**src/rtl/cond_pkg.sv**
```systemverilog
// Shared definitions for the ARM condition unit: condition mnemonics and NZCV bit positions.
package cond_pkg;

  typedef enum logic [3:0] {
    COND_EQ = 4'b0000,
    COND_NE = 4'b0001,
    COND_CS = 4'b0010,
    COND_CC = 4'b0011,
    COND_MI = 4'b0100,
    COND_PL = 4'b0101,
    COND_VS = 4'b0110,
    COND_VC = 4'b0111,
    COND_HI = 4'b1000,
    COND_LS = 4'b1001,
    COND_GE = 4'b1010,
    COND_LT = 4'b1011,
    COND_GT = 4'b1100,
    COND_LE = 4'b1101,
    COND_AL = 4'b1110,
    COND_NV = 4'b1111
  } cond_e;

  localparam int FLAG_N = 3;
  localparam int FLAG_Z = 2;
  localparam int FLAG_C = 1;
  localparam int FLAG_V = 0;

endpackage

```
**src/rtl/cond_check.sv**
```systemverilog
// Combinational ARM condition-field evaluator: (cond, nzcv) -> pass.
module cond_check
  import cond_pkg::*;
(
  input  logic [3:0] cond,
  input  logic [3:0] nzcv,
  output logic       pass
);

  logic n, z, c, v;

  assign n = nzcv[FLAG_N];
  assign z = nzcv[FLAG_Z];
  assign c = nzcv[FLAG_C];
  assign v = nzcv[FLAG_V];

  always_comb begin
    pass = 1'b0;
    case (cond_e'(cond))
      COND_EQ: pass = z;
      COND_NE: pass = !z;
      COND_CS: pass = c;
      COND_CC: pass = !c;
      COND_MI: pass = n;
      COND_PL: pass = !n;
      COND_VS: pass = v;
      COND_VC: pass = !v;
      COND_HI: pass = c & !z;
      COND_LS: pass = !c | z;
      COND_GE: pass = (n == v);
      COND_LT: pass = (n != v);
      COND_GT: pass = !z & (n == v);
      COND_LE: pass = z | (n != v);
      COND_AL: pass = 1'b1;
      COND_NV: pass = 1'b0;
      default: pass = 1'b0;
    endcase
  end

endmodule

```
**src/rtl/cond_unit.sv**
```systemverilog
// Condition unit: NZCV flag register, condition gating of decoder enables,
// and saturating executed/squashed instruction counters.
module cond_unit
  import cond_pkg::*;
#(
  parameter int CNT_W = 16
) (
  input  logic             clk,
  input  logic             reset,
  input  logic             en,
  input  logic [3:0]       cond,
  input  logic [3:0]       alu_flags,
  input  logic [1:0]       flag_w,
  input  logic             pcs,
  input  logic             reg_w,
  input  logic             mem_w,
  input  logic             no_write,
  input  logic             cnt_clr,
  output logic             pc_src,
  output logic             reg_write,
  output logic             mem_write,
  output logic             cond_ex,
  output logic [3:0]       nzcv,
  output logic [CNT_W-1:0] exec_cnt,
  output logic [CNT_W-1:0] squash_cnt
);

  logic [3:0]       flags_q;
  logic [CNT_W-1:0] exec_q;
  logic [CNT_W-1:0] squash_q;
  logic             pass;

  function automatic logic [CNT_W-1:0] sat_inc(input logic [CNT_W-1:0] val);
    logic [CNT_W-1:0] one;
    one = {{(CNT_W-1){1'b0}}, 1'b1};
    return (&val) ? val : val + one;
  endfunction

  cond_check u_check (
    .cond (cond),
    .nzcv (flags_q),
    .pass (pass)
  );

  assign cond_ex    = en & pass;
  assign pc_src     = pcs & cond_ex;
  assign reg_write  = reg_w & cond_ex & !no_write;
  assign mem_write  = mem_w & cond_ex;
  assign nzcv       = flags_q;
  assign exec_cnt   = exec_q;
  assign squash_cnt = squash_q;

  // Flags only move for a passing instruction, so an instruction never sees its own update.
  always_ff @(posedge clk or negedge reset) begin
    if (!reset) begin
      flags_q  <= 4'b0000;
      exec_q   <= '0;
      squash_q <= '0;
    end else begin
      if (cond_ex) begin
        if (flag_w[1]) begin
          flags_q[FLAG_N] <= alu_flags[FLAG_N];
          flags_q[FLAG_Z] <= alu_flags[FLAG_Z];
        end
        if (flag_w[0]) begin
          flags_q[FLAG_C] <= alu_flags[FLAG_C];
          flags_q[FLAG_V] <= alu_flags[FLAG_V];
        end
      end
      if (cnt_clr) begin
        exec_q   <= '0;
        squash_q <= '0;
      end else if (en) begin
        if (cond_ex) exec_q   <= sat_inc(exec_q);
        else         squash_q <= sat_inc(squash_q);
      end
    end
  end

endmodule

```
**config.mk**
```make
export PLATFORM = ihp-sg13g2
export DESIGN_NAME = cond_unit
export DESIGN_NICKNAME = d
export VERILOG_FILES = /design/src/rtl/cond_pkg.sv /design/src/rtl/cond_check.sv /design/src/rtl/cond_unit.sv
export SDC_FILE = /design/constraint.sdc
export NUM_CORES = 1
export LEC_CHECK = 0
export ABC_AREA = 1
export BUFFER_PORTS_ARGS = -buffer_cell sg13g2_buf_2
export CORE_MARGIN = 30
export CORE_UTILIZATION = 40
export DETAILED_ROUTE_END_ITERATION = 16
export PLACE_DENSITY = 0.7
export SLEW_MARGIN = 20
export SYNTH_ARGS = -nofsm -noshare
export SYNTH_HDL_FRONTEND = slang
export SYNTH_SLANG_ARGS = --single-unit
```
**constraint.sdc**
```tcl
create_clock -name clk -period 4.4 [get_ports clk]
set_input_delay 0.22 -clock clk [delete_from_list [all_inputs] [get_ports clk]]
set_output_delay 0.22 -clock clk [all_outputs]
set_load 0.01 [all_outputs]
```
==> impl_results.md, run 1 <==
- R2r worst-path depth: 12
- Worst slew pin tran: 0.265 ns
- Routed len/inst: 23.3 um
- CP peak stage delay: 0.29 ns
- # H-tree levels: 3
- Well Taps: 0
- Clock Skew: approximately 0.0033 ns
- Combinational group share of total power: 17.0%
- I/O pins: 58
- First-pass GRT wire length: 13.6 mm
- Drt total wl: 8.59 mm
- Seq/Total Area, Yosys: between 40% and 50%
- Core area: approximately 0.0097 mm^2
- CTS tree: done
- Vias in the first global route: 2,065
- Top_reg_cell synth: dfrbpq_1
- Antenna Violating Nets Remaining: 0
- Synthesized Nets: 310
- Hold buffer count at CTS: 0
- Largest net degree at the start of global routing: 9
- Relative slew slack: 89.4%
- Fin util: between 40 and 50%
- Layout area overhead: 17.7%
- Vias: 2,051
- Critical Path AT: 2.51 ns
- Die ar.: 0.0253 mm^2
- #FFs+latches synth: 36
- Fmax: 416 MHz
- Critical path peak fanout: 8
- Clock transition at the registers of the reported paths: 0.04 ns
- Number of cell rows: 26
- Status: completed
- First-pass iteration count of the detailed router: 4
- Critical Path End Type: flip-flop
- Int Pwr: a little over 0.6 mW
- Most frequent cell after synthesis: nand2_1
- Initial antenna violation count: 0
- Clk sinks: 36
- Layout cell share with drive strength beyond 1: 21.7%
- Critical path startpoint category: flip-flop
- Pleak: 330 nW
- Mean Syn Cell Area: 13.5 um^2
- I/O Buffers: 57
- DIE WIDTH: 159 um
- Root Buffer: buf_4
- Mapped cell area: just under 0.004 mm^2
- Grt total ovfl: 0
- Library cells used by synthesis: 29
- Fin nets: roughly 380
- Min Tclk post-route: about 2.4 ns
- Peak supply drop: 2020 uV
- Area leader, netlist: dfrbpq_1
- Fillers: 630
- Final period util: 54.7%
- Count of final hold-check violations: 0
- Avg Vias per Cell: 5.57
- Sw frac: between 20% and 30%
- Number of gates resized after cts: 0
- Max Cap Viol: 0
- Hpwl dp: just under 7 mm
- Slew Limit Fails: 0
- Area share of the largest cell type after synthesis: ~45%
- Worst skew pair latency: roughly 0.22 ns
- Cell Chain, Critical Path: nand2_2 -> nor3_2 -> nand4_1 -> nor3_2 -> nand4_1 -> nor3_2 -> nand3_1 -> nand2_2 -> buf_1 -> nand2_2 -> nand2_1 -> nand2_1
- Critical path required time: around 4.5 ns
- Placed insts: 355
- Top post-synthesis cells by count: 67 x nand2_1, 36 x dfrbpq_1, 33 x nor2_1, 31 x nand3_1, 30 x inv_1
- Antenna Cells: 0
- Cell at the slowest stage of the critical path: nand3_1
- Post-route setup TNS: 0 ns
- Part of the power in registers: a little over three fifths
- Hold slack: 0.169 ns
- Synth warnings: 1
- Final setup viols: 0
- Die height: 159 um
- HP Class: input pin to async pin
- Post-CTS Setup Bufs: 0
- Total Routing Usage GR: around 4.7%
- Net Sw Power: 0.174 mW
- CTS Buf Count: 9
- Clk buf depth: 2
- Post-route DRC: 0
- CP Class: flip-flop to flip-flop
- Initial core utilization: 40.4%
- Pwr Density: 170 mW/mm^2
- Routability Congestion: roughly 0.52
- Clk pwr share: 19.7%
- Max-fanout violation count: 0
- Largest cells by area after synthesis: dfrbpq_1 45%, nand2_1 12%, nand3_1 7.2%, nor2_1 6.1%, nor3_1 4.4%
- Synth Instances: 292
- Post-route insts no fill: 368
- Initial detailed-routing violation count: 145
- Unrepaired setup endpoints after global routing: false
cell families after synthesis:
group	count (synthesis)	share of synthesized area, %
simple gates	184	39.6
compound gates	23	5.45
flops	36	44.9
buf+inv	40	6.46
mux	3	1.39
xor+xnor	6	2.22
path summary, 6_finish.rpt:
path	from	end	slack, ns
setup / recovery	exec_cnt[0]	exec_cnt[5]	1.99
hold / removal	reset	squash_cnt[9]	0.17
setup reg to reg	exec_cnt[0]	exec_cnt[5]	1.99
hold reg to reg	exec_cnt[7]	exec_cnt[7]	0.31
max in group asynchronous	reset	exec_cnt[10]	3.68
min in group clk	alu_flags[1]	nzcv[1]	0.17
metrics by stage:
step / cell area, um^2 / total power, mW / worst slack [ns]
after global placement: 4470 / 0.636 / 2.09
after floorplan: 3930 / 0.583 / 2.69
after global routing: 4620 / 0.824 / 1.66
final: 4620 / 0.786 / 1.99
after detailed placement: 4470 / 0.638 / 2.02
after CTS: 4620 / 0.794 / 2.00
flip-flops by register name, indices dropped and copies added, names as in the netlist:
name / cells
exec_cnt: 16
squash_cnt: 16
nzcv: 4
cell usage in the layout (no fill, tap or decap), types with 9 or more instances in the layout:
| master | count |
|---|---|
| nor3_1 | 19 |
| nand2_1 | 67 |
| a21oi_1 | 13 |
| nor2_1 | 33 |
| nand3_1 | 31 |
| buf_4 | 9 |
| dfrbpq_1 | 36 |
| buf_2 | 57 |
| inv_1 | 34 |
| buf_1 | 15 |
final cells by class:
class	count	area [um^2]	share of cell area, %
Clock buffer	9	131	2.82
Clock inverter	4	21.8	0.471
Inverter	31	171	3.69
Multi-Input combinational cell	216	1910	41.3
Sequential cell	36	1760	38.1
Timing Repair Buffer	72	626	13.5
critical path: cells and delay by family, from the launching register on:
family | cells | cell delay (ns)
and+or+nand+nor | 11 | 1.85
DFF | 1 | 0.24
buffers and inverters | 1 | 0.21
power groups by stage:
stage	logic (mW)	registers (mW)	clock network (mW)
3_5_place_dp	0.135	0.503	0
2_1_floorplan	0.0783	0.504	0
5_1_grt	0.150	0.501	0.173
3_3_place_gp	0.133	0.503	0
6_report	0.134	0.498	0.155
4_1_cts	0.136	0.498	0.160
routing by layer:
layer | wire length [um] | track usage (%) | up-vias
Metal4 | 100 | 0 | 0
Metal5 | 0 | 0 | -
Metal1 | - | - | 1126
Metal3 | 3530 | 6.84 | 30
Metal2 | 4960 | 12.6 | 895
Power figures use the tool's default switching activity.
==> run 2: changes to the inputs <==
Settings changed: ABC_AREA 1 to 0, PLACE_DENSITY 0.7 to 0.68.
Clock period 4.4 ns to 2.4 ns, I/O delays scaled along.
==> run 2 against run 1 <==
  * Sequential power grew 80%
  * Design area grew 13%
  * Combinational power grew 93%
  * Worst setup slack lost 1.4 ns
  * Area after synthesis grew 17%
  * Global-route usage grew 0.16 points
  * Total power grew 83%
  * Worst hold slack lost 0.085 ns
  * Final cell count grew 2.4%
  * Clock skew is essentially flat
  * Critical path type is now flip-flop to output port
  * Critical endpoint is now mem_write
  * Largest power group unchanged
==> impl_results.md, run 2 <==
- Die ar.: 0.0280 mm^2
- Routability Congestion: 0.489
- Number of cell rows: 28
- Root Buffer: buf_4
- HP Class: input pin to flip-flop
- Max-fanout violation count: 0
- Number of gates resized after cts: 0
- Net Sw Power: 0.316 mW
- CTS Buf Count: 9
- Layout area overhead: 14.0%
- Most frequent cells in the layout: 57 x buf_2, 36 x mux2_1, 36 x dfrbpq_1
- Worst r2r src: nzcv[0]
- #FFs+latches synth: 36
- Well Taps: 0
- DIE WIDTH: 167 um
- Most common cell after layout, fill and taps aside: buf_2
- Top_reg_cell synth: dfrbpq_1
- Initial detailed-routing violation count: 153
- Die height: 167 um
- Post-route setup TNS: 0 ns
- Top post-synthesis cells by count: 36 x dfrbpq_1, 36 x mux2_1, 34 x nor2_1, 23 x nor2b_1, 19 x nand2_1
- Min-delay src: alu_flags[2]
- Worst slew pin tran: 0.626 ns
- Critical Path End Type: output port
- Pre-CTS WS: 0.638 ns
- Initial core utilization: 40.7%
- Combinational group share of total power: 17.9%
- First-pass GRT wire length: 15.5 mm
- Max Cap Viol: 0
- Hold path depth: 2
- I/O Buffers: 57
- Mapped cell area: 0.00460 mm^2
- Synth Instances: 301
- Core area: between 0.01 and 0.015 mm^2
- Initial antenna violation count: 0
- First-pass iteration count of the detailed router: 4
- Antenna Cells: 0
- Worst Setup SP: nzcv[0]
- CP Class: flip-flop to output port
- Clk buf depth: 2
- Int Pwr: approximately 1.1 mW
- Part of the power in registers: 62.4%
- Library cells used by synthesis: 33
- Unrepaired setup endpoints after global routing: false
- Clock transition at the registers of the reported paths: 0.04 ns
- Area leader, netlist: dfrbpq_1
- Fillers: 705
- CTS tree: done
- Clk sinks: 36
- Critical path startpoint category: flip-flop
- Grt total ovfl: 0
- Vias in the first global route: ~2,400
- Final setup viols: 0
- I/O pins: 58
- Worst skew pair latency: 0.23 ns
- Hold buffer count at CTS: 0
- Peak supply drop: 1930 uV
- Post-route setup slack: 0.564 ns
- R2r worst-path depth: 6
- Drt total wl: 9.95 mm
- Mean Syn Cell Area: about 15 um^2
- Relative slew slack: 75.0%
- Post-CTS Setup Bufs: 0
- Clk pwr share: a little under 20%
- Total Routing Usage GR: 4.87%
- Largest cells by area after synthesis: dfrbpq_1 38%, mux2_1 14%, nor2_1 5.4%, nor2b_1 4.5%, a21oi_1 3.2%
- Layout cell share with drive strength beyond 1: a little over a fifth
- Critical path required time: 2.28 ns
- Hold slack: 0.0842 ns
- Routed len/inst: 26.4 um
- Synth warnings: 1
- Largest net degree at the start of global routing: 9
- Status: completed
- Antenna Violating Nets Remaining: 0
- Pleak: approximately 390 nW
- Critical path peak fanout: 8
- Post-route DRC: 0
- Fin nets: between 300 and 400
- Area share of the largest cell type after synthesis: 38.4%
- Clock Skew: 0.00335 ns
- Pwr Density: 274 mW/mm^2
- Min Tclk post-route: 1.84 ns
- Slew Limit Fails: 0
- # H-tree levels: 3
- Avg Vias per Cell: between 6 and 7
- Count of final hold-check violations: 0
- Fmax: approximately 540 MHz
- Sw frac: 22.0%
- Vias: 2,329
- Critical Path AT: 1.72 ns
- Final period util: 76.5%
- Synthesized Nets: 319
- Hpwl dp: 8.02 mm
- Seq/Total Area, Yosys: 38.4%
[run 2: final timing paths]
path	to	slack [ns]
worst max-delay path	mem_write	0.56
worst min-delay path	nzcv[2]	0.08
worst max register to register	squash_cnt[2]	0.60
worst min register to register	squash_cnt[15]	0.34
max in group asynchronous	squash_cnt[2]	1.77
min in group asynchronous	nzcv[1]	0.09
[run 2: critical path: stages, from the launching register on]
cell      delay (ns)
dfrbpq_1        0.22
xor2_1          0.12
nor4_1          0.22
nor4_2          0.12
buf_1           0.17
o21ai_1         0.23
and2_1          0.18
inv_1           0.07
and2_1          0.08
buf_2           0.08
[run 2: cells by family after synthesis]
logic type             count (synthesis)  share of synthesized area, %
AO/OA/AOI/OAI                         41                          9.59
AND/OR/NAND/NOR                      158                          32.0
XOR/XNOR                               1                         0.316
flip-flops                            36                          38.4
multiplexers                          36                          14.2
buffers and inverters                 29                          5.53
[run 2: power groups by stage]
| stage | clock (mW) | sequential, mW | combinational (mW) |
|---|---|---|---|
| 2_1_floorplan | 0 | 0.908 | 0.168 |
| 3_3_place_gp | 0 | 0.903 | 0.254 |
| 3_5_place_dp | 0 | 0.906 | 0.260 |
| 4_1_cts | 0.295 | 0.896 | 0.260 |
| 5_1_grt | 0.321 | 0.901 | 0.280 |
| 6_report | 0.283 | 0.896 | 0.258 |
[run 2: layout make-up]
type	count	area, um^2	share of cell area (%)
repair buffers	77	662	12.6
flip-flops and latches	36	1760	33.7
clock inverters	4	21.8	0.416
clock buffers	9	131	2.49
multi-input cells	236	2580	49.2
inverters	15	81.6	1.56
[run 2: through the flow]
stage,util [%],area (um^2),std cells,total power [mW]
2_1_floorplan,-,4600,301,1.08
3_3_place_gp,45.1,5090,364,1.16
3_5_place_dp,45.1,5090,364,1.17
4_1_cts,46.4,5240,377,1.45
5_1_grt,46.4,5240,377,1.50
6_report,46.4,5240,377,1.44
[run 2: layer usage]
layer	wire (um)	global-route usage [%]
Metal5	0	0
Metal2	5610	12.8
Metal4	202	0
Metal3	4140	7.27
==> run 3: changes to the inputs <==
Clock period 2.4 ns to 1.85 ns, I/O delays scaled along.
==> run 3 against run 2 <==
  * Count of clock-buffer cells in the layout unchanged
  * Sequential power up 29%
  * Worst hold slack worse by 0.040 ns
  * Register-to-register slack worse by 0.35 ns
  * Clock skew up 0.0034 ns
  * Sequential cell count unchanged
  * Utilization up 0.45 points
  * Sequential share of layout area down 0.32 points
  * Combinational power up 32%
  * Critical endpoint is now pc_src
==> impl_results.md, run 3 (same netlist as run 2, synthesis figures left out) <==
- Status: completed
- Number of cell rows: 28
- Avg Vias per Cell: 5.94
- Critical path peak fanout: 7
- First-pass iteration count of the detailed router: 4
- Initial detailed-routing violation count: 117
- Cell at the slowest stage of the critical path: nor4_2
- Hpwl dp: slightly below 8 mm
- R2r worst-path depth: 8
- Core area: 0.0113 mm^2
- Worst skew pair latency: 0.22 ns
- Well Taps: 0
- Fin util: 46.9%
- Critical Path End Type: output port
- Initial core utilization: 40.7%
- Grt total ovfl: 0
- Placed insts: 368
- I/O pins: a little under 60
- I/O Buffers: between 50 and 60
- Metal4 WL: between 150 and 200 um
- Drt total wl: a little under 10 mm
- Fmax: approximately 600 MHz
- Slew Limit Fails: 0
- Worst slew pin tran: 0.352 ns
- DIE WIDTH: approximately 170 um
- Die ar.: around 0.028 mm^2
- Final setup viols: 0
- Crit path max-delay family: simple AND/OR/NAND/NOR gates
- Root Buffer: buf_4
- Most common cell after layout, fill and taps aside: buf_2
- Critical path required time: between 1.5 and 2 ns
- Final period util: 90.2%
- Layout area overhead: 15.1%
- HP Class: input pin to async pin
- Critical path startpoint category: flip-flop
- Total Routing Usage GR: 4.74%
- CP Class: flip-flop to output port
- CTS tree: done
- Pre-CTS WS: 0.344 ns
- Clock Skew: 0.00679 ns
- Unrepaired setup endpoints after global routing: false
- Count of buffer and inverter cells on the critical path: 2
- Critical Path AT: 1.58 ns
- Min Tclk post-route: 1.67 ns
- Max Cap Viol: 0
- Fin nets: 400
- Critical R2R Capture: squash_cnt[2]
- Internal reg-to-reg setup slack: 0.25 ns
- Routed len/inst: 25.4 um
- Post-route DRC: 0
- Max-fanout violation count: 0
- Largest net degree at the start of global routing: 9
- Antenna Violating Nets Remaining: 0
- Post-route setup slack: 0.181 ns
- Worst r2r src: nzcv[3]
- Clk buf depth: 2
- CTS Buf Count: 9
- Peak supply drop: 4910 uV
- Die height: about 170 um
- CP peak stage delay: 0.33 ns
- Layout cell share with drive strength beyond 1: 20.8%
- Vias in the first global route: 2,242
- Clk sinks: 36
- Cell Chain, Critical Path: xor2_1 -> nor4_1 -> nor4_2 -> o21ai_1 -> and2_1 -> inv_1 -> and2_1 -> buf_2
- Vias: 2,282
- Initial antenna violation count: 0
- Pwr Density: 354 mW/mm^2
- Most frequent cell on the critical path: and2_1
- Pleak: 394 nW
- Count of final hold-check violations: 0
- Wl on Metal2: 5.52 mm
- Post-route insts no fill: 384
- First-pass GRT wire length: 15.1 mm
- Antenna Cells: 0
- # H-tree levels: 3
- Most frequent cells in the layout: 57 x buf_2, 36 x mux2_1, 36 x dfrbpq_1
- Relative slew slack: 86.0%
- Clock transition at the registers of the reported paths: 0.04 ns
- Post-route setup TNS: 0 ns
- Number of gates resized after cts: 0
- Detailed-routed wire length on Metal3: 4.05 mm
- Routability Congestion: 0.490
run 3: changes by cell type in the layout (fill, tap and decap cells not counted), sizes merged:
cell	previous run	this run
buf	86	93
run 3: timing repair:
action	4_1_cts	5_1_grt
setup buffers	0	3
hold buffers	0	0
endpoints found under the setup margin	0	3
run 3: worst reg2reg max path, stage delays in order (launching register included):
cell and delay [ns]:
dfrbpq_1 0.23, xor2_1 0.12, nor4_1 0.19, or4_1 0.22, buf_1 0.13, nand3_1 0.08, buf_1 0.22, a21oi_2 0.12
mux2_1 0.17
run 3: through the flow:
step	power [mW]	hold WS (ns)	area, um^2
5_1_grt	1.96	0.0137	5290
2_1_floorplan	1.40	0.190	4600
6_report	1.87	0.0440	5290
3_3_place_gp	1.50	0.275	5110
4_1_cts	1.88	0.0306	5270
3_5_place_dp	1.51	0.273	5110
run 3: per-layer routing:
| layer | part of all wire [%] | global-route usage, % | vias up |
|---|---|---|---|
| Metal5 | 0 | 0 | - |
| Metal4 | 1.6 | 0 | 2 |
| Metal3 | 42 | 6.97 | 31 |
| Metal2 | 57 | 12.7 | 990 |
| Metal1 | - | - | 1259 |
run 3: worst max-delay path by stage:
stage | depth (start not counted) | end | from | slack, ns
after detailed placement | 7 | squash_cnt[2] | nzcv[3] | 0.34
after global placement | 8 | squash_cnt[3] | nzcv[3] | 0.37
after floorplan | 6 | squash_cnt[12] | nzcv[3] | 0.51
after CTS | 8 | pc_src | nzcv[3] | 0.12
after global routing | 8 | pc_src | nzcv[3] | 0.01
final | 8 | pc_src | nzcv[3] | 0.18
run 3: area by class of cell:
type / count / area, um^2
inverter: 15 / 81.6
sequential: 36 / 1760
clock inverter: 4 / 21.8
timing repair buffer: 84 / 713
clock buffer: 9 / 131
fill: 708 / 5990
multi-input combinational: 236 / 2580
run 3: report_power, final:
| group | switching, mW | total (mW) | internal [mW] |
|---|---|---|---|
| sequential | 0.0414 | 1.16 | 1.12 |
| combinational | 0.185 | 0.340 | 0.154 |
| clock | 0.185 | 0.370 | 0.185 |
